## src/rtl/mux_rr_reg_rs.sv

```systemverilog
// CH-way (N+1)-bit channel mux with a single registered output stage.
// Selects by explicit index (mode 0) or round-robin arbitration (mode 1).
module mux_rr_reg_rs #(
    parameter int N    = 2,
    parameter int CH   = 4,
    parameter int SELW = $clog2(CH)
) (
    input  logic                clk,
    input  logic                rst_n,
    input  logic [CH*(N+1)-1:0] in_data,
    input  logic [CH-1:0]       in_valid,
    output logic [CH-1:0]       in_ready,
    input  logic                mode,
    input  logic [SELW-1:0]     sel,
    output logic [N:0]          out_data,
    output logic [SELW-1:0]     out_ch,
    output logic                out_valid,
    input  logic                out_ready
);

    // Handshake: a word moves on any side exactly when valid && ready are both
    // high at a rising edge; ready never depends on the sender's data, and the
    // only combinational path from out_ready leads to in_ready.

    logic            can_accept;
    logic            gnt_found;
    logic            grant;
    logic [SELW-1:0] gnt;
    logic [SELW-1:0] rr_ptr;
    logic [SELW:0]   scan_idx;
    logic [N:0]      gnt_data;

    assign can_accept = !out_valid || out_ready;

    always_comb begin
        gnt_found = 1'b0;
        gnt       = '0;
        scan_idx  = '0;
        if (mode == 1'b0) begin
            // An index outside 0..CH-1 matches no channel, so it never grants.
            for (int i = 0; i < CH; i++) begin
                if (sel == SELW'(i) && in_valid[i]) begin
                    gnt_found = 1'b1;
                    gnt       = SELW'(i);
                end
            end
        end else begin
            // Scan offsets from farthest to nearest so the nearest requester wins.
            for (int k = CH - 1; k >= 0; k--) begin
                scan_idx = {1'b0, rr_ptr} + (SELW+1)'(k);
                if (scan_idx >= (SELW+1)'(CH)) begin
                    scan_idx = scan_idx - (SELW+1)'(CH);
                end
                for (int i = 0; i < CH; i++) begin
                    if (scan_idx == (SELW+1)'(i) && in_valid[i]) begin
                        gnt_found = 1'b1;
                        gnt       = SELW'(i);
                    end
                end
            end
        end
    end

    always_comb begin
        gnt_data = '0;
        for (int i = 0; i < CH; i++) begin
            if (gnt == SELW'(i)) begin
                gnt_data = in_data[i*(N+1) +: (N+1)];
            end
        end
    end

    assign grant = gnt_found && can_accept && rst_n;

    always_comb begin
        in_ready = '0;
        for (int i = 0; i < CH; i++) begin
            in_ready[i] = grant && (gnt == SELW'(i));
        end
    end

    always_ff @(posedge clk or negedge rst_n) begin
        if (!rst_n) begin
            out_valid <= 1'b0;
            out_data  <= '0;
            out_ch    <= '0;
            rr_ptr    <= '0;
        end else if (grant) begin
            out_valid <= 1'b1;
            out_data  <= gnt_data;
            out_ch    <= gnt;
            if (mode) begin
                rr_ptr <= (gnt == SELW'(CH - 1)) ? '0 : gnt + SELW'(1);
            end
        end else if (out_ready) begin
            out_valid <= 1'b0;
        end
    end

endmodule

```

## config.mk

```make
export PLATFORM = ihp-sg13g2
export DESIGN_NAME = mux_rr_reg_rs
export DESIGN_NICKNAME = d
export VERILOG_FILES = /design/src/rtl/mux_rr_reg_rs.sv
export SDC_FILE = /design/constraint.sdc
export NUM_CORES = 1
export LEC_CHECK = 0
export ABC_AREA = 1
export BUFFER_PORTS_ARGS = -buffer_cell sg13g2_buf_2
export CORE_AREA = 18 18 81 84
export CTS_CLUSTER_SIZE = 7
export DETAILED_ROUTE_END_ITERATION = 10
export DIE_AREA = 0 0 99 102
export HOLD_SLACK_MARGIN = 0.02
export PLACE_DENSITY = 0.64
export SLEW_MARGIN = 0
export SYNTH_ARGS = -nofsm -noshare
export SYNTH_HDL_FRONTEND = slang
export SYNTH_SLANG_ARGS = --single-unit
export TNS_END_PERCENT = 100
```

## constraint.sdc

```tcl
create_clock -name clk -period 1.4 [get_ports clk]
set_clock_uncertainty 0.05 [all_clocks]
set_input_delay 0.07 -clock clk [delete_from_list [all_inputs] [get_ports clk]]
set_output_delay 0.07 -clock clk [all_outputs]
set_load 0.03 [all_outputs]
```

## ihp-sg13g2_excerpts/config.mk

```make
# From ihp-sg13g2/config.mk (excerpt)
# The design's config.mk overrides what is set with ?=.
export DONT_USE_CELLS += \
sg13g2_lgcp_1 \
sg13g2_sighold \
sg13g2_slgcp_1 \
sg13g2_dfrbp_2
export CORE_MARGIN ?= 17.5
export PLACE_DENSITY ?= 0.65
export MIN_ROUTING_LAYER    ?= Metal2
export MAX_ROUTING_LAYER    ?= Metal5
```

## ihp-sg13g2_excerpts/tech.lef

```lef
# From ihp-sg13g2/lef/sg13g2_tech.lef (excerpt)
LAYER Metal1
  TYPE ROUTING ;
  DIRECTION HORIZONTAL ;
  PITCH 0.42 ;
  WIDTH 0.16 ;
END Metal1
LAYER Metal2
  TYPE ROUTING ;
  DIRECTION VERTICAL ;
  PITCH 0.48 ;
  WIDTH 0.20 ;
END Metal2
LAYER Metal3
  TYPE ROUTING ;
  DIRECTION HORIZONTAL ;
  PITCH 0.42 ;
  WIDTH 0.20 ;
END Metal3
LAYER Metal4
  TYPE ROUTING ;
  DIRECTION VERTICAL ;
  PITCH 0.48 ;
  WIDTH 0.20 ;
END Metal4
LAYER Metal5
  TYPE ROUTING ;
  DIRECTION HORIZONTAL ;
  PITCH 0.42 ;
  WIDTH 0.20 ;
END Metal5
# From ihp-sg13g2/lef/sg13g2_stdcell.lef (excerpt)
SITE CoreSite
  CLASS CORE ;
  SIZE 0.48 BY 3.78 ;
END CoreSite
```

## ihp-sg13g2_excerpts/setRC.tcl

```tcl
# From ihp-sg13g2/setRC.tcl (excerpt)
# kohm/um and pF/um, for estimates until the routed wires are extracted.
set_layer_rc -layer Metal2 -resistance 2.53519E-03 -capacitance 1.69121E-04
set_layer_rc -layer Metal3 -resistance 1.54329E-03 -capacitance 1.82832E-04
set_layer_rc -layer Metal4 -resistance 6.31424E-04 -capacitance 1.66454E-04
set_layer_rc -layer Metal5 -resistance 6.84051E-04 -capacitance 8.57431E-05
set_wire_rc -signal -resistance 2.07259E-03 -capacitance 1.73072E-04
set_wire_rc -clock -resistance 2.48603E-03 -capacitance 1.44812E-04
```

## ihp-sg13g2_excerpts/cells.lib

```liberty
/* Parts of the Liberty data used for synthesis and timing (excerpt, values as in the source). It
   holds, for a selection of cell families, the type with the most total area after synthesis of the
   first run. Some cells of the worst setup path after synthesis of the first run are included. Some
   of that path's arcs have their delay table, with only the index points near the path's slews and
   loads. Other cells, attributes and tables are omitted. */
/* ihp-sg13g2/lib/sg13g2_stdcell_typ_1p20V_25C.lib */
library (sg13g2_stdcell_typ_1p20V_25C) {
  delay_model : table_lookup;
  capacitive_load_unit (1,pf);
  leakage_power_unit : "1pW";
  time_unit : "1ns";
  voltage_unit : "1V";
  nom_temperature : 25;
  nom_voltage : 1.2;
  operating_conditions (sg13g2_stdcell_typ_1p20V_25C) {
    process : 1;
    temperature : 25;
    voltage : 1.2;
  }
  lu_table_template (TIMING_DELAY_7x7ds1) {
    variable_1 : input_net_transition;
    variable_2 : total_output_net_capacitance;
  }
  cell (sg13g2_dfrbpq_1) {
    area : 48.9888;
    cell_leakage_power : 510.516;
    pin (Q) {
      direction : "output";
      function : "IQ";
      timing () {
        related_pin : "CLK";
        timing_sense : non_unate;
        timing_type : rising_edge;
        cell_fall (TIMING_DELAY_7x7ds1) {
          index_1 ("0.0186, 0.0966, 0.174");
          index_2 ("0.0234, 0.039, 0.0648");
          values ( \
            "0.209118, 0.243731, 0.300859", \
            "0.246853, 0.281603, 0.338701", \
            "0.272107, 0.306819, 0.363899" \
          );
        }
      }
    }
    pin (CLK) {
      direction : "input";
      capacitance : 0.00276968;
    }
    pin (D) {
      direction : "input";
      capacitance : 0.00141962;
    }
    pin (RESET_B) {
      direction : "input";
      capacitance : 0.00508666;
    }
    ff (IQ,IQN) {
      clear : "RESET_B'";
      clocked_on : "CLK";
      next_state : "D";
    }
  }
  cell (sg13g2_inv_1) {
    area : 5.4432;
    cell_leakage_power : 63.0032;
    pin (Y) {
      direction : "output";
      function : "!(A)";
    }
    pin (A) {
      direction : "input";
      capacitance : 0.00286745;
    }
  }
  cell (sg13g2_nand2_2) {
    area : 10.8864;
    cell_leakage_power : 160.595;
    pin (Y) {
      direction : "output";
      function : "!(A*B)";
      timing () {
        related_pin : "A";
        timing_sense : negative_unate;
        timing_type : combinational;
        cell_rise (TIMING_DELAY_7x7ds1) {
          index_1 ("0.0186, 0.0966");
          index_2 ("0.001, 0.0468");
          values ( \
            "0.0204448, 0.0866931", \
            "0.0389719, 0.129352" \
          );
        }
        cell_fall (TIMING_DELAY_7x7ds1) {
          index_1 ("0.0186, 0.0966, 0.174");
          index_2 ("0.001, 0.0468");
          values ( \
            "0.027759, 0.128487", \
            "0.0486642, 0.169885", \
            "0.0604594, 0.205843" \
          );
        }
      }
    }
    pin (A) {
      direction : "input";
      capacitance : 0.00559162;
    }
    pin (B) {
      direction : "input";
      capacitance : 0.00571313;
    }
  }
  cell (sg13g2_nand3_1) {
    area : 9.072;
    pin (Y) {
      direction : "output";
      function : "!(A*B*C)";
      timing () {
        related_pin : "A";
        timing_sense : negative_unate;
        timing_type : combinational;
        cell_rise (TIMING_DELAY_7x7ds1) {
          index_1 ("0.0966, 0.174");
          index_2 ("0.001, 0.0234, 0.039");
          values ( \
            "0.0492942, 0.132368, 0.176997", \
            "0.0610425, 0.166523, 0.216295" \
          );
        }
      }
      timing () {
        related_pin : "B";
        timing_sense : negative_unate;
        timing_type : combinational;
        cell_fall (TIMING_DELAY_7x7ds1) {
          index_1 ("0.0186, 0.0966");
          index_2 ("0.001, 0.0234, 0.039");
          values ( \
            "0.0533148, 0.188643, 0.281644", \
            "0.0793009, 0.223065, 0.316535" \
          );
        }
      }
    }
    pin (A) {
      direction : "input";
      capacitance : 0.00287977;
    }
    pin (B) {
      direction : "input";
      capacitance : 0.00300949;
    }
    pin (C) {
      direction : "input";
      capacitance : 0.00297917;
    }
  }
  cell (sg13g2_nor2b_2) {
    area : 12.7008;
    pin (Y) {
      direction : "output";
      function : "!(A+!B_N)";
      timing () {
        related_pin : "A";
        timing_sense : negative_unate;
        timing_type : combinational;
        cell_rise (TIMING_DELAY_7x7ds1) {
          index_1 ("0.0186, 0.0966, 0.174");
          index_2 ("0.001, 0.0468, 0.078");
          values ( \
            "0.0307219, 0.166918, 0.257092", \
            "0.0513053, 0.202243, 0.292557", \
            "0.0617032, 0.235822, 0.327424" \
          );
        }
      }
    }
    pin (A) {
      direction : "input";
      capacitance : 0.00567165;
    }
    pin (B_N) {
      direction : "input";
      capacitance : 0.00268047;
    }
  }
  cell (sg13g2_o21ai_1) {
    area : 9.072;
    cell_leakage_power : 126.64;
    pin (Y) {
      direction : "output";
      function : "!((A1+A2)*B1)";
    }
    pin (A1) {
      direction : "input";
      capacitance : 0.00337155;
    }
    pin (A2) {
      direction : "input";
      capacitance : 0.0033406;
    }
    pin (B1) {
      direction : "input";
      capacitance : 0.00320963;
    }
  }
}
```

# [Yosys cells after proc, flatten, opt, wreduce, memory -nomap -nowiden]
# Index checks and enable logic that the tools add are counted.
# Widths: inputs -> output; s select.
[word_totals] elab_cells=125 ff_bits=8
[op_classes] mux=55 n_eq_ne=18 reduce_logical=36 order_cmp=4 n_addsub=8
[ops] cell="$mux 2" count=18
[ops] cell="$mux 3" count=12
[ops] cell="$logic_and 1x1->1" count=26
[ops] cell="$mux 1" count=25
[ops] cell="$eq 3x2->1 const B" count=8
[ops] cell="$eq 3x1->1 const B" count=4
[ops] cell="$logic_not 3->1" count=4
[ops] cell="$ge 3x3->1 const B" count=3
[ops] cell="$sub 3x3->3 const B" count=3
[ops] cell="$eq 2x2->1 const B" count=4
[ops] cell="$add 2x2->3 const B" count=2
[ops] cell="$eq 2x1->1 const B" count=2
[ops] cell="$logic_not 2->1" count=2
[ops] cell="$add 2x1->3 const B" count=1
[ops] cell="$ge 2x3->1 const B" count=1
[ops] cell="$sub 2x3->3 const B" count=1
[ops] cell="$add 2x1->2 const B" count=1
[ops] cell="$reduce_and 2->1" count=1
[ops] cell="$reduce_bool 2->1" count=1
[ops] cell="$logic_not 1->1" count=1
[ops] cell="$logic_or 1x1->1" count=1

# [Logic depth before layout (Yosys ltp)]
# Gate-level depths: netlist of the first run.
[logic_depth] depth_word=27 depth_mapped=20 depth_no_buf=20

# [Worst setup path after synthesis of the first run]
# No wires, ideal clock.
[synth_timing] path_type="reg2reg" start="reg rr_ptr[1]" end="reg out_data[1]" synth_period_minus_slack_ps=1427 required_ps=1232 setup_slack_ps=-27 t_arrival_ps=1259 path_stages_with_launch=21 path_buffers=0 cell_sequence="dfrbpq_1 -> nor2_2 -> nand2_2 -> nand2_2 -> nand2_2 -> nand2_2 -> nand2_2 -> nand2_2 -> nand2_2 -> nand2_2 -> nand2_2 -> nand2_2 -> nand2_2 -> nand2_2 -> nand2_2 -> nand2_2 -> nand2_2 -> nand3_1 -> nand3_1 -> nor2b_2 -> nor2b_2"
[synth_between] elab_chain_len=27 word_cells_on_any_way=94
[synth_rtl] element="from (decl)" line_no="29" text="logic [SELW-1:0] rr_ptr;"
[synth_rtl] element="from (signal assigned)" line_no="93" text="rr_ptr <= (gnt == SELW'(CH - 1)) ? '0 : gnt + SELW'(1);"
[synth_rtl] element="$add 2x2->3" line_no="50" text="scan_idx = {1'b0, rr_ptr} + (SELW+1)'(k);"
[synth_rtl] element="$sub 3x3->3 / $ge 3x3->1 (equally long branches)" line_no="52, 51"
[synth_rtl] element="$mux 3" line_no="51" text="if (scan_idx >= (SELW+1)'(CH)) begin"
[synth_rtl] element="$mux 3" line_no="39" text="if (mode == 1'b0) begin"
[synth_rtl] element="$eq 3x1->1" line_no="55" text="if (scan_idx == (SELW+1)'(i) && in_valid[i]) begin"
[synth_rtl] element="$logic_and 1x1->1" line_no="55"
[synth_rtl] element="$mux 1" line_no="55"
[synth_rtl] element="$mux 2 (14 in a row)" line_no="55"
[synth_rtl] element="$mux 2" line_no="39"
[synth_rtl] element="$logic_not 2->1" line_no="67" text="if (gnt == SELW'(i)) begin"
[synth_rtl] element="$mux 3 (4 in a row)" line_no="67"
[synth_rtl] element="to (signal assigned)" line_no="90" text="out_data <= gnt_data;"
[synth_rtl] element="to (decl)" line_no="15" text="output logic [N:0] out_data,"
# Several ways; a longest one is shown, not always the timed one. The select of a mux whose other input is x is not followed.
# A chain may end at the register's enable or synchronous reset.

# [Worst setup path after layout of the first run]
[layout_timing] start="reg rr_ptr[0]" end="out in_ready[1]"
[layout_between] elab_chain_len=26 word_cells_on_any_way=88
[layout_rtl] element="$add 2x2->3" line_no="50"
[layout_rtl] element="$sub 3x3->3 / $ge 3x3->1 (equally long branches)" line_no="52, 51"
[layout_rtl] element="$mux 3" line_no="51"
[layout_rtl] element="$mux 3" line_no="39"
[layout_rtl] element="$logic_not 3->1" line_no="55"
[layout_rtl] element="$logic_and 1x1->1" line_no="55"
[layout_rtl] element="$mux 1 (16 in a row)" line_no="55"
[layout_rtl] element="$mux 1" line_no="39"
[layout_rtl] element="$logic_and 1x1->1 (2 in a row)" line_no="73" text="assign grant = gnt_found && can_accept && rst_n;"
[layout_rtl] element="$logic_and 1x1->1 (*)" line_no="78" text="in_ready[i] = grant && (gnt == SELW'(i));"
[layout_rtl] element="to (decl)" line_no="12" text="output logic [CH-1:0] in_ready,"
# Every way passes the cells marked *; elsewhere a longest branch is shown, timed or not. The select of a mux whose other input is x is not followed.

# [Use of the excerpt's cells after synthesis of the first run]
[synth_cells_by_type] cell="dfrbpq_1" count=8 area_um2=391.9
[synth_cells_by_type] cell="nand2_2" count=18 area_um2=196.0
[synth_cells_by_type] cell="nand3_1" count=16 area_um2=145.2
[synth_cells_by_type] cell="inv_1" count=17 area_um2=92.5
[synth_cells_by_type] cell="o21ai_1" count=9 area_um2=81.6
[synth_cells_by_type] cell="nor2b_2" count=3 area_um2=38.1
[synth_cells_by_type] cell="other types (14)" count=51 area_um2=450.0
[synth_cells_by_type] cell="all cells" count=122 area_um2=1395.3

# [Worst setup path after synthesis of the first run, arc by arc]
# No wires, ideal clock.
[synth_path_start] path_type="reg2reg" launch_clock_arrival_ns=0.0000
[synth_arcs] cell="dfrbpq_1" arc="CLK->Q" edge_in_out="rise->fall" input_transition_ns=0.0000 fanout=6 output_load_pF=0.0259 cell_delay_ns=0.2057
[synth_arcs] cell="nor2_2" arc="A->Y" edge_in_out="fall->rise" input_transition_ns=0.0862 fanout=5 output_load_pF=0.0178 cell_delay_ns=0.1144
[synth_arcs] cell="nand2_2" arc="A->Y" edge_in_out="rise->fall" input_transition_ns=0.0971 fanout=2 output_load_pF=0.0086 cell_delay_ns=0.0689
[synth_arcs] cell="nand2_2" arc="A->Y" edge_in_out="fall->rise" input_transition_ns=0.0515 fanout=1 output_load_pF=0.0057 cell_delay_ns=0.0361
[synth_arcs] cell="nand2_2" arc="A->Y" edge_in_out="rise->fall" input_transition_ns=0.0367 fanout=1 output_load_pF=0.0055 cell_delay_ns=0.0430
[synth_arcs] cell="nand2_2" arc="A->Y" edge_in_out="fall->rise" input_transition_ns=0.0324 fanout=1 output_load_pF=0.0057 cell_delay_ns=0.0309
[synth_arcs] cell="nand2_2" arc="A->Y" edge_in_out="rise->fall" input_transition_ns=0.0279 fanout=1 output_load_pF=0.0055 cell_delay_ns=0.0404
[synth_arcs] cell="nand2_2" arc="A->Y" edge_in_out="fall->rise" input_transition_ns=0.0322 fanout=1 output_load_pF=0.0057 cell_delay_ns=0.0309
[synth_arcs] cell="nand2_2" arc="A->Y" edge_in_out="rise->fall" input_transition_ns=0.0292 fanout=1 output_load_pF=0.0055 cell_delay_ns=0.0408
[synth_arcs] cell="nand2_2" arc="A->Y" edge_in_out="fall->rise" input_transition_ns=0.0317 fanout=1 output_load_pF=0.0057 cell_delay_ns=0.0307
[synth_arcs] cell="nand2_2" arc="A->Y" edge_in_out="rise->fall" input_transition_ns=0.0323 fanout=1 output_load_pF=0.0055 cell_delay_ns=0.0417
[synth_arcs] cell="nand2_2" arc="A->Y" edge_in_out="fall->rise" input_transition_ns=0.0316 fanout=1 output_load_pF=0.0057 cell_delay_ns=0.0307
[synth_arcs] cell="nand2_2" arc="A->Y" edge_in_out="rise->fall" input_transition_ns=0.0339 fanout=1 output_load_pF=0.0055 cell_delay_ns=0.0421
[synth_arcs] cell="nand2_2" arc="A->Y" edge_in_out="fall->rise" input_transition_ns=0.0319 fanout=1 output_load_pF=0.0057 cell_delay_ns=0.0308
[synth_arcs] cell="nand2_2" arc="A->Y" edge_in_out="rise->fall" input_transition_ns=0.0406 fanout=1 output_load_pF=0.0055 cell_delay_ns=0.0441
[synth_arcs] cell="nand2_2" arc="A->Y" edge_in_out="fall->rise" input_transition_ns=0.0331 fanout=7 output_load_pF=0.0231 cell_delay_ns=0.0580
[synth_arcs] cell="nand2_2" arc="A->Y" edge_in_out="rise->fall" input_transition_ns=0.0676 fanout=10 output_load_pF=0.0356 cell_delay_ns=0.1267
[synth_arcs] cell="nand3_1" arc="A->Y" edge_in_out="fall->rise" input_transition_ns=0.1203 fanout=1 output_load_pF=0.0031 cell_delay_ns=0.0614
[synth_arcs] cell="nand3_1" arc="B->Y" edge_in_out="rise->fall" input_transition_ns=0.0493 fanout=1 output_load_pF=0.0055 cell_delay_ns=0.0915
[synth_arcs] cell="nor2b_2" arc="A->Y" edge_in_out="fall->rise" input_transition_ns=0.0739 fanout=1 output_load_pF=0.0058 cell_delay_ns=0.0608
[synth_arcs] cell="nor2b_2" arc="A->Y" edge_in_out="rise->fall" input_transition_ns=0.0522 fanout=1 output_load_pF=0.0014 cell_delay_ns=0.0290
[synth_path_end] t_arrival_ns=1.2586 required_ns=1.2320 setup_slack_ns=-0.0266

==> results of run 1 <==
[how the worst max path moves through the flow]
stage                    from          end
floorplan           rr_ptr[0]  out_data[1]
global placement    rr_ptr[0]    rr_ptr[1]
detailed placement  rr_ptr[0]  out_data[2]
CTS                 rr_ptr[0]  in_ready[1]
global route        rr_ptr[0]  in_ready[1]
finish              rr_ptr[0]  in_ready[1]
[power groups by stage]
stage                     clock (uW)  sequential (uW)  combinational [uW]
final                            102              476                 869
after global routing             114              485                 949
after CTS                        104              476                 847
after detailed placement           0              483                 748
after global placement             0              481                 729
after floorplan                    0              535                 415
[synthesized netlist by cell type]
| cell type | n |
|---|---|
| sg13g2_xnor2_1 | 1 |
| sg13g2_inv_1 | 17 |
| sg13g2_nor2_2 | 2 |
| sg13g2_nand2_2 | 18 |
| sg13g2_nor2_1 | 9 |
| sg13g2_o21ai_1 | 9 |
| sg13g2_nor2b_1 | 2 |
| sg13g2_nor3_1 | 5 |
| sg13g2_nor3_2 | 1 |
| sg13g2_nand2_1 | 14 |
| sg13g2_nand3b_1 | 1 |
| sg13g2_dfrbpq_1 | 8 |
| sg13g2_and2_1 | 1 |
| sg13g2_and3_1 | 1 |
| sg13g2_nand4_1 | 6 |
| sg13g2_nor2b_2 | 3 |
| sg13g2_inv_2 | 3 |
| sg13g2_nand2b_1 | 4 |
| sg13g2_a21oi_1 | 1 |
| sg13g2_nand3_1 | 16 |
[through the flow]
| stage | hold WS [ns] | instance area [um2] | setup slack [ns] |
|---|---|---|---|
| 2_1_floorplan | 0.117 | 1400 | 0.00201 |
| 3_3_place_gp | 0.229 | 1870 | -0.0142 |
| 3_5_place_dp | 0.237 | 1870 | -0.0923 |
| 4_1_cts | 0.0743 | 2040 | -0.180 |
| 5_1_grt | 0.0929 | 2090 | -0.308 |
| 6_report | 0.0832 | 2090 | -0.164 |
[repair_timing]
item	4_1_cts	5_1_grt
setup endpoints to repair	10	11
resized for setup	10	12
pin swaps	7	6
setup buffers	12	4
[logic make-up (layout without fill, tap and decap cells)]
family / Yosys count / after routing / synth area share
AOI/OAI and AO/OA: 10 / 10 / 0.0650
xor gates and xnor gates: 1 / 1 / 0.0104
buffers and inverters: 20 / 88 / 0.0819
DFF: 8 / 8 / 0.281
and+or+nand+nor: 83 / 83 / 0.562
[area by class of cell]
type,instances,area (um2)
inverters,20,120
fillers,256,1920
flip-flops and latches,8,396
multi-input cells,94,918
clock buffers,4,34.5
repair buffers,64,624
[worst register-to-register path: cells and delay by family (launching register included)]
family / cells / stage delay [ns]
flops: 1 / 0.22
buf+inv: 2 / 0.18
simple gates: 20 / 0.99
[cells in the final DEF (no fill, tap or decap)]
cell type        count
sg13g2_xnor2_1       1
sg13g2_nor3_2        1
sg13g2_buf_1        25
sg13g2_nand4_1       6
sg13g2_inv_2         3
sg13g2_nand2_1      10
sg13g2_nand2b_1      4
sg13g2_o21ai_1       9
sg13g2_buf_2        37
sg13g2_nand2_2      22
sg13g2_nand3_1      16
sg13g2_nor2_1        5
sg13g2_nor2_2        6
sg13g2_buf_8         6
sg13g2_nor2b_2       3
sg13g2_nor2b_1       2
sg13g2_a21oi_1       1
sg13g2_nor3_1        5
sg13g2_and3_1        1
sg13g2_dfrbpq_2      2
sg13g2_nand3b_1      1
sg13g2_and2_1        1
sg13g2_inv_4         1
sg13g2_inv_1        16
sg13g2_dfrbpq_1      6
[routing by layer]
| layer | global-route usage | part of all wire |
|---|---|---|
| Metal2 | 0.140 | 0.58 |
| Metal5 | 0 | 0.0019 |
| Metal3 | 0.0725 | 0.39 |
| Metal4 | 0 | 0.022 |
[state kept, by name, indices dropped and copies added (netlist names)]
name / flops
out_data: 3
out_valid: 1
out_ch: 2
rr_ptr: 2
==> flow_summary.toml, run 1 <==
[floorplanning]
fp-row-count = 17
floorplan.initialDensity = 0.348
die_height_um = 102
design.core.area_um2 = 4010
tapcells = 0
die-area_um2 = 10100
top_ports = 32
chip_width_um = 99

[sta]
worst_slew_pin_slew_ns = 0.236
rsz0062_at_grt = "yes"
timing_max_transition_violations_final = 0
timing.max_slew.rel_slack = 0.906
pins_over_their_fanout_limit = 0
final_setup_vio_count = 8
finalHoldViolations = 0
finalCriticalPeriod_ns = 1.56
worst_slack_ns = -0.164
final_cycle_utilization_of_the_critical_path = 1.12
timing.setup.tns_ns = -1.00
max_freq_mhz = 639

[status]
run_status = "finished with violations"
violations_in_the_final_reports = "setup timing"

[clock_tree]
clock_latency_ns = 0.15
cts-htree-levels = 1
ctsRootBufferMaster = "sg13g2_buf_2"
tritoncts_clock_tree = "done"
clock-sinks = 8
clockBufferDepth = 2
clkTransAtPathRegs_ns = 0.05
tritoncts.num_buffers = 3
post_cts_hold_buffer_count = 0

[power]
power.switching_uw = 564
switching_share = 0.390
powerDensity_nw_per_um2 = 692
power_frac_comb = 0.600
power_leakage_uw = 0.132
p_int_uw = 882
clock_share_of_power = 0.071
share_seq_of_total_power = 0.329
vdd_ir_drop_max_mv = 5.57
final_power_uw = 1450

[synthesis]
post_synth_inst_count = 122
ys_ff_latch = 8
synth_top_area_frac = 0.281
synth_area_per_cell_um2 = 11.4
synth-warning-count = 1
synth.top_cells.by_area = "sg13g2_dfrbpq_1 28%, sg13g2_nand2_2 14%, sg13g2_nand3_1 10%, sg13g2_nand2_1 7.3%, sg13g2_inv_1 6.6%"
synth_cell_types = 20
synth.net_count = 144
synth_largest_area_cell = "sg13g2_dfrbpq_1"
synth.cell_area_um2 = 1400
yosysSeqAreaShare = 0.281

[grt]
grt_pass1_wl_um = 5880
overflow = 0
grt_pass1_vias = 1010
globalRouteTotalUtil = 0.0514
number_of_antenna_violations_at_the_first_check_in_global_routing = 0
grt_start_max_net_pins = 9

[drt]
drc = 0
wl_metal2_um = 2110
dr_wl_metal3_um = 1440
post_drt_wl_per_cell_um = 19.1
detailroute.via_count = 1009
postRouteAntennaNets = 0
routed-wl-metal4_um = 80
drt-vias-per-instance = 5.31
drt_first_iter_violations = 56
drt_first_pass_iters = 4
finalWirelength_um = 3640

[critical_path]
worst-path-buf-inv = 2
timing.critical_path.cells = "nor2_2 -> nand2_2 -> nand2_2 -> nand2_2 -> nand2_2 -> nand2_2 -> nand2_2 -> nand2_2 -> nand2_2 -> nand2_2 -> nand2_2 -> nand2_2 -> nand2_2 -> nand2_2 -> nand2_2 -> buf_8 -> nand3_1 -> nor2_1 -> buf_2"
worst-endpoint-required_ns = 1.28
worst-path-stages = 19
timing.setup.critical_path_class = "reg -> out"
timing.reg2reg.worst_path_depth = 22
critical_path.reg2reg.startpoint = "rr_ptr[0]"
worstPathArrival_ns = 1.44
reg2reg_setup_slack_ns = -0.16
crit_family = "simple AND/OR/NAND/NOR gates"
critPathSlowestCell = "sg13g2_dfrbpq_2"
crit_fanout = 5
worstSetupStartpointType = "flop"
largest_stage_delay_on_the_critical_path_ns = 0.22
critical-path-top-cell-by-count = "sg13g2_nand2_2"
endpoint_kind = "output pin"
end_of_the_worst_register_to_register_path = "out_data[1]"

[final_layout]
insertedDiodeCount = 0
utilization = 0.522
area_delta_synth_final_pct = 49.9
layoutNonFillerInstCount = 190
drive_above_1_share = 0.426
final_nets = 213

[placement]
detailed_place_hpwl_um = 2980
placed_cells_incl_taps = 176
port_buffers = 31
finalWeightedCongestion = 0.557

[worst_hold_path]
min_from = "out_ready"
hold_end = "out_valid"
min_delay_path_depth = 3
hold_class = "in -> reg"

[job]
max-cap-violations = 0
No activity file was read; power rests on OpenSTA's default activity.
==> run 2: changes to the inputs <==
--- a/config.mk
+++ b/config.mk
@@ -5,14 +5,13 @@
 export SDC_FILE = /design/constraint.sdc
 export NUM_CORES = 1
 export LEC_CHECK = 0
-export ABC_AREA = 1
 export BUFFER_PORTS_ARGS = -buffer_cell sg13g2_buf_2
 export CORE_AREA = 18 18 81 84
 export CTS_CLUSTER_SIZE = 7
 export DETAILED_ROUTE_END_ITERATION = 10
 export DIE_AREA = 0 0 99 102
 export HOLD_SLACK_MARGIN = 0.02
-export PLACE_DENSITY = 0.64
+export PLACE_DENSITY = 0.56
 export SLEW_MARGIN = 0
 export SYNTH_ARGS = -nofsm -noshare
 export SYNTH_HDL_FRONTEND = slang
==> run 2 against run 1 <==
- the flow now finishes without violations
- power down 34%
- non-clock buffer count decreased by 22
- worst hold slack worse by 0.0017 ns
- critical path depth is 11 lower
- first-iteration DRC count decreased by 7.1%
- largest power group is now registers
- highest routed layer is now Metal4
==> flow_summary.toml, run 2 <==
[status]
run_status = "finished, final reports clean"

[floorplanning]
top_ports = 32
die-area_um2 = 10100
die_height_um = 102
design.core.area_um2 = 4010
fp-row-count = 17
chip_width_um = 99
tapcells = 0
floorplan.initialDensity = 0.281

[critical_path]
crit_fanout = 5
timing.setup.critical_path_class = "reg -> out"
worstPathArrival_ns = 1.19
worstSetupStartpointType = "flop"
endpoint_kind = "output pin"
worst-endpoint-required_ns = 1.28

[placement]
finalWeightedCongestion = 0.508
port_buffers = 31
detailed_place_hpwl_um = 2140

[sta]
pins_over_their_fanout_limit = 0
timing.setup.tns_ns = 0
finalCriticalPeriod_ns = 1.31
worst_slew_pin_slew_ns = 0.190
timing.max_slew.rel_slack = 0.924
final_setup_vio_count = 0
max_freq_mhz = 763
timing_max_transition_violations_final = 0
finalHoldViolations = 0
worst_hold_slack_across_all_endpoints_ns = 0.0815
final_cycle_utilization_of_the_critical_path = 0.937

[worst_hold_path]
hold_class = "in -> async"

[grt]
grt_pass1_wl_um = 4120
grt_start_max_net_pins = 8
overflow = 0
globalRouteTotalUtil = 0.0373
grt_pass1_vias = 624
number_of_antenna_violations_at_the_first_check_in_global_routing = 0

[synthesis]
synth.top_cells.by_area = "sg13g2_dfrbpq_1 35%, sg13g2_mux2_1 11%, sg13g2_mux4_1 10%, sg13g2_nor2b_1 5.6%, sg13g2_buf_8 4.2%"
synth_area_per_cell_um2 = 17.0
synth_top_area_frac = 0.348
synth-warning-count = 1
synth_largest_area_cell = "sg13g2_dfrbpq_1"
synth_cell_types = 23
post_synth_inst_count = 66
synth.net_count = 88
ys_ff_latch = 8
yosysSeqAreaShare = 0.348
synth_flop_cell = "sg13g2_dfrbpq_1"
synth.top_cells.by_count = "8 x sg13g2_dfrbpq_1, 7 x sg13g2_mux2_1, 7 x sg13g2_nor2b_1"
synth.cell_area_um2 = 1120
post-synth-top-count-cell = "sg13g2_dfrbpq_1"

[power]
powerDensity_nw_per_um2 = 652
vdd_ir_drop_max_mv = 2.17
power_leakage_uw = 0.164

[final_layout]
final_nets = 132
drive_above_1_share = 0.389
insertedDiodeCount = 0
largest_register_by_flop_count = "out_data"
largest_register_ffs = 3
reg.largest.list = "out_data (3), out_ch (2), rr_ptr (2)"
area_delta_synth_final_pct = 30.0
commonest_non_fill_non_tap_cell_in_the_layout = "sg13g2_buf_2"
mostFrequentLayoutCells = "35 x sg13g2_buf_2, 9 x sg13g2_buf_1, 8 x sg13g2_dfrbpq_1"

[drt]
drc = 0
drt_first_pass_iters = 4
dr_wl_metal3_um = 1120
postRouteAntennaNets = 0
post_drt_wl_per_cell_um = 23.6
drt-vias-per-instance = 5.32
wl_metal2_um = 1420
routed-wl-metal4_um = 10
drt_first_iter_violations = 52
detailroute.via_count = 575
finalWirelength_um = 2550

[job]
max-cap-violations = 0

[clock_tree]
post_cts_hold_buffer_count = 0
clock_latency_ns = 0.16
tritoncts.num_buffers = 3
clkTransAtPathRegs_ns = 0.05
clockBufferDepth = 2
cts-htree-levels = 1
ctsRootBufferMaster = "sg13g2_buf_2"
clock-sinks = 8
tritoncts_clock_tree = "done"
==> run 2: cell count changes after synthesis, sizes merged, moves of 4 or more <==
| cell | before | now |
|---|---|---|
| nor2 | 11 | 3 |
| nand3 | 16 | 3 |
| nor3 | 6 | 0 |
| nand4 | 6 | 1 |
| a21oi | 1 | 5 |
| inv | 20 | 2 |
| mux2 | 0 | 8 |
| nand2 | 32 | 7 |
| o21ai | 9 | 5 |
==> run 2: worst max-delay path: stages, from the launching register on <==
cell             delay [ns]
sg13g2_dfrbpq_1        0.22
sg13g2_buf_1           0.11
sg13g2_nand2_1         0.06
sg13g2_o21ai_1         0.10
sg13g2_a21oi_1         0.06
sg13g2_a21o_2          0.17
sg13g2_or2_2           0.14
sg13g2_nor2b_1         0.06
sg13g2_buf_2           0.12
==> run 2: routing by layer <==
| metal | GRT usage | part of all wire |
|---|---|---|
| Metal5 | 0 | 0 |
| Metal4 | 0 | 0.0039 |
| Metal3 | 0.0595 | 0.44 |
| Metal2 | 0.0931 | 0.56 |
==> run 2: logic make-up (layout without fill, tap and decap cells) <==
family / count (synthesis) / count (layout) / synth area share
AO/OA/AOI/OAI: 13 / 13 / 0.121
buffers and inverters: 5 / 47 / 0.0645
flip-flops: 8 / 8 / 0.348
multiplexers: 11 / 11 / 0.232
AND/OR/NAND/NOR: 28 / 28 / 0.221
XOR/XNOR: 1 / 1 / 0.0129
==> run 2: worst paths after layout <==
check | slack (ns) | endpoint | cells after the start | startpoint
setup / recovery | 0.09 | in_ready[2] | 8 | rr_ptr[1]
hold / removal | 0.08 | out_data[2] | 1 | rst_n
setup reg to reg | 0.09 | out_data[1] | 7 | rr_ptr[0]
hold reg to reg | 0.25 | out_ch[0] | 2 | out_ch[0]
max in group asynchronous | 1.02 | out_valid | 2 | rst_n
min in group clk | 0.08 | out_valid | 3 | out_ready
==> run 2: final cells by class <==
cell class                      count  area [um2]
Clock buffer                        3        27.2
Fill cell                         281        2550
Inverter                            2        10.9
Multi-Input combinational cell     53         662
Sequential cell                     8         392
Timing Repair Buffer               42         370
==> run 2: power breakdown <==
group	internal [uW]	switching [uW]	total (uW)
clock network	42.4	48.6	91.1
registers	420	39.1	460
logic	212	191	403
==> run 2: stage by stage <==
step | power (uW) | instances | worst slack (ns) | util | instance area (um2)
final | 953 | 108 | 0.0888 | 0.365 | 1460
after floorplan | 741 | 66 | 0.238 | - | 1120
after global placement | 846 | 100 | 0.105 | 0.346 | 1390
after global routing | 1010 | 108 | -0.0305 | 0.365 | 1460
after CTS | 945 | 103 | 0.0515 | 0.353 | 1420
after detailed placement | 850 | 100 | 0.0960 | 0.346 | 1390
==> run 2: repair_timing <==
action,in CTS,in global routing
hold endpoints to repair,0,0
setup endpoints to repair,2,4
resized for setup,1,0
pin swaps,0,1
setup buffers,0,5
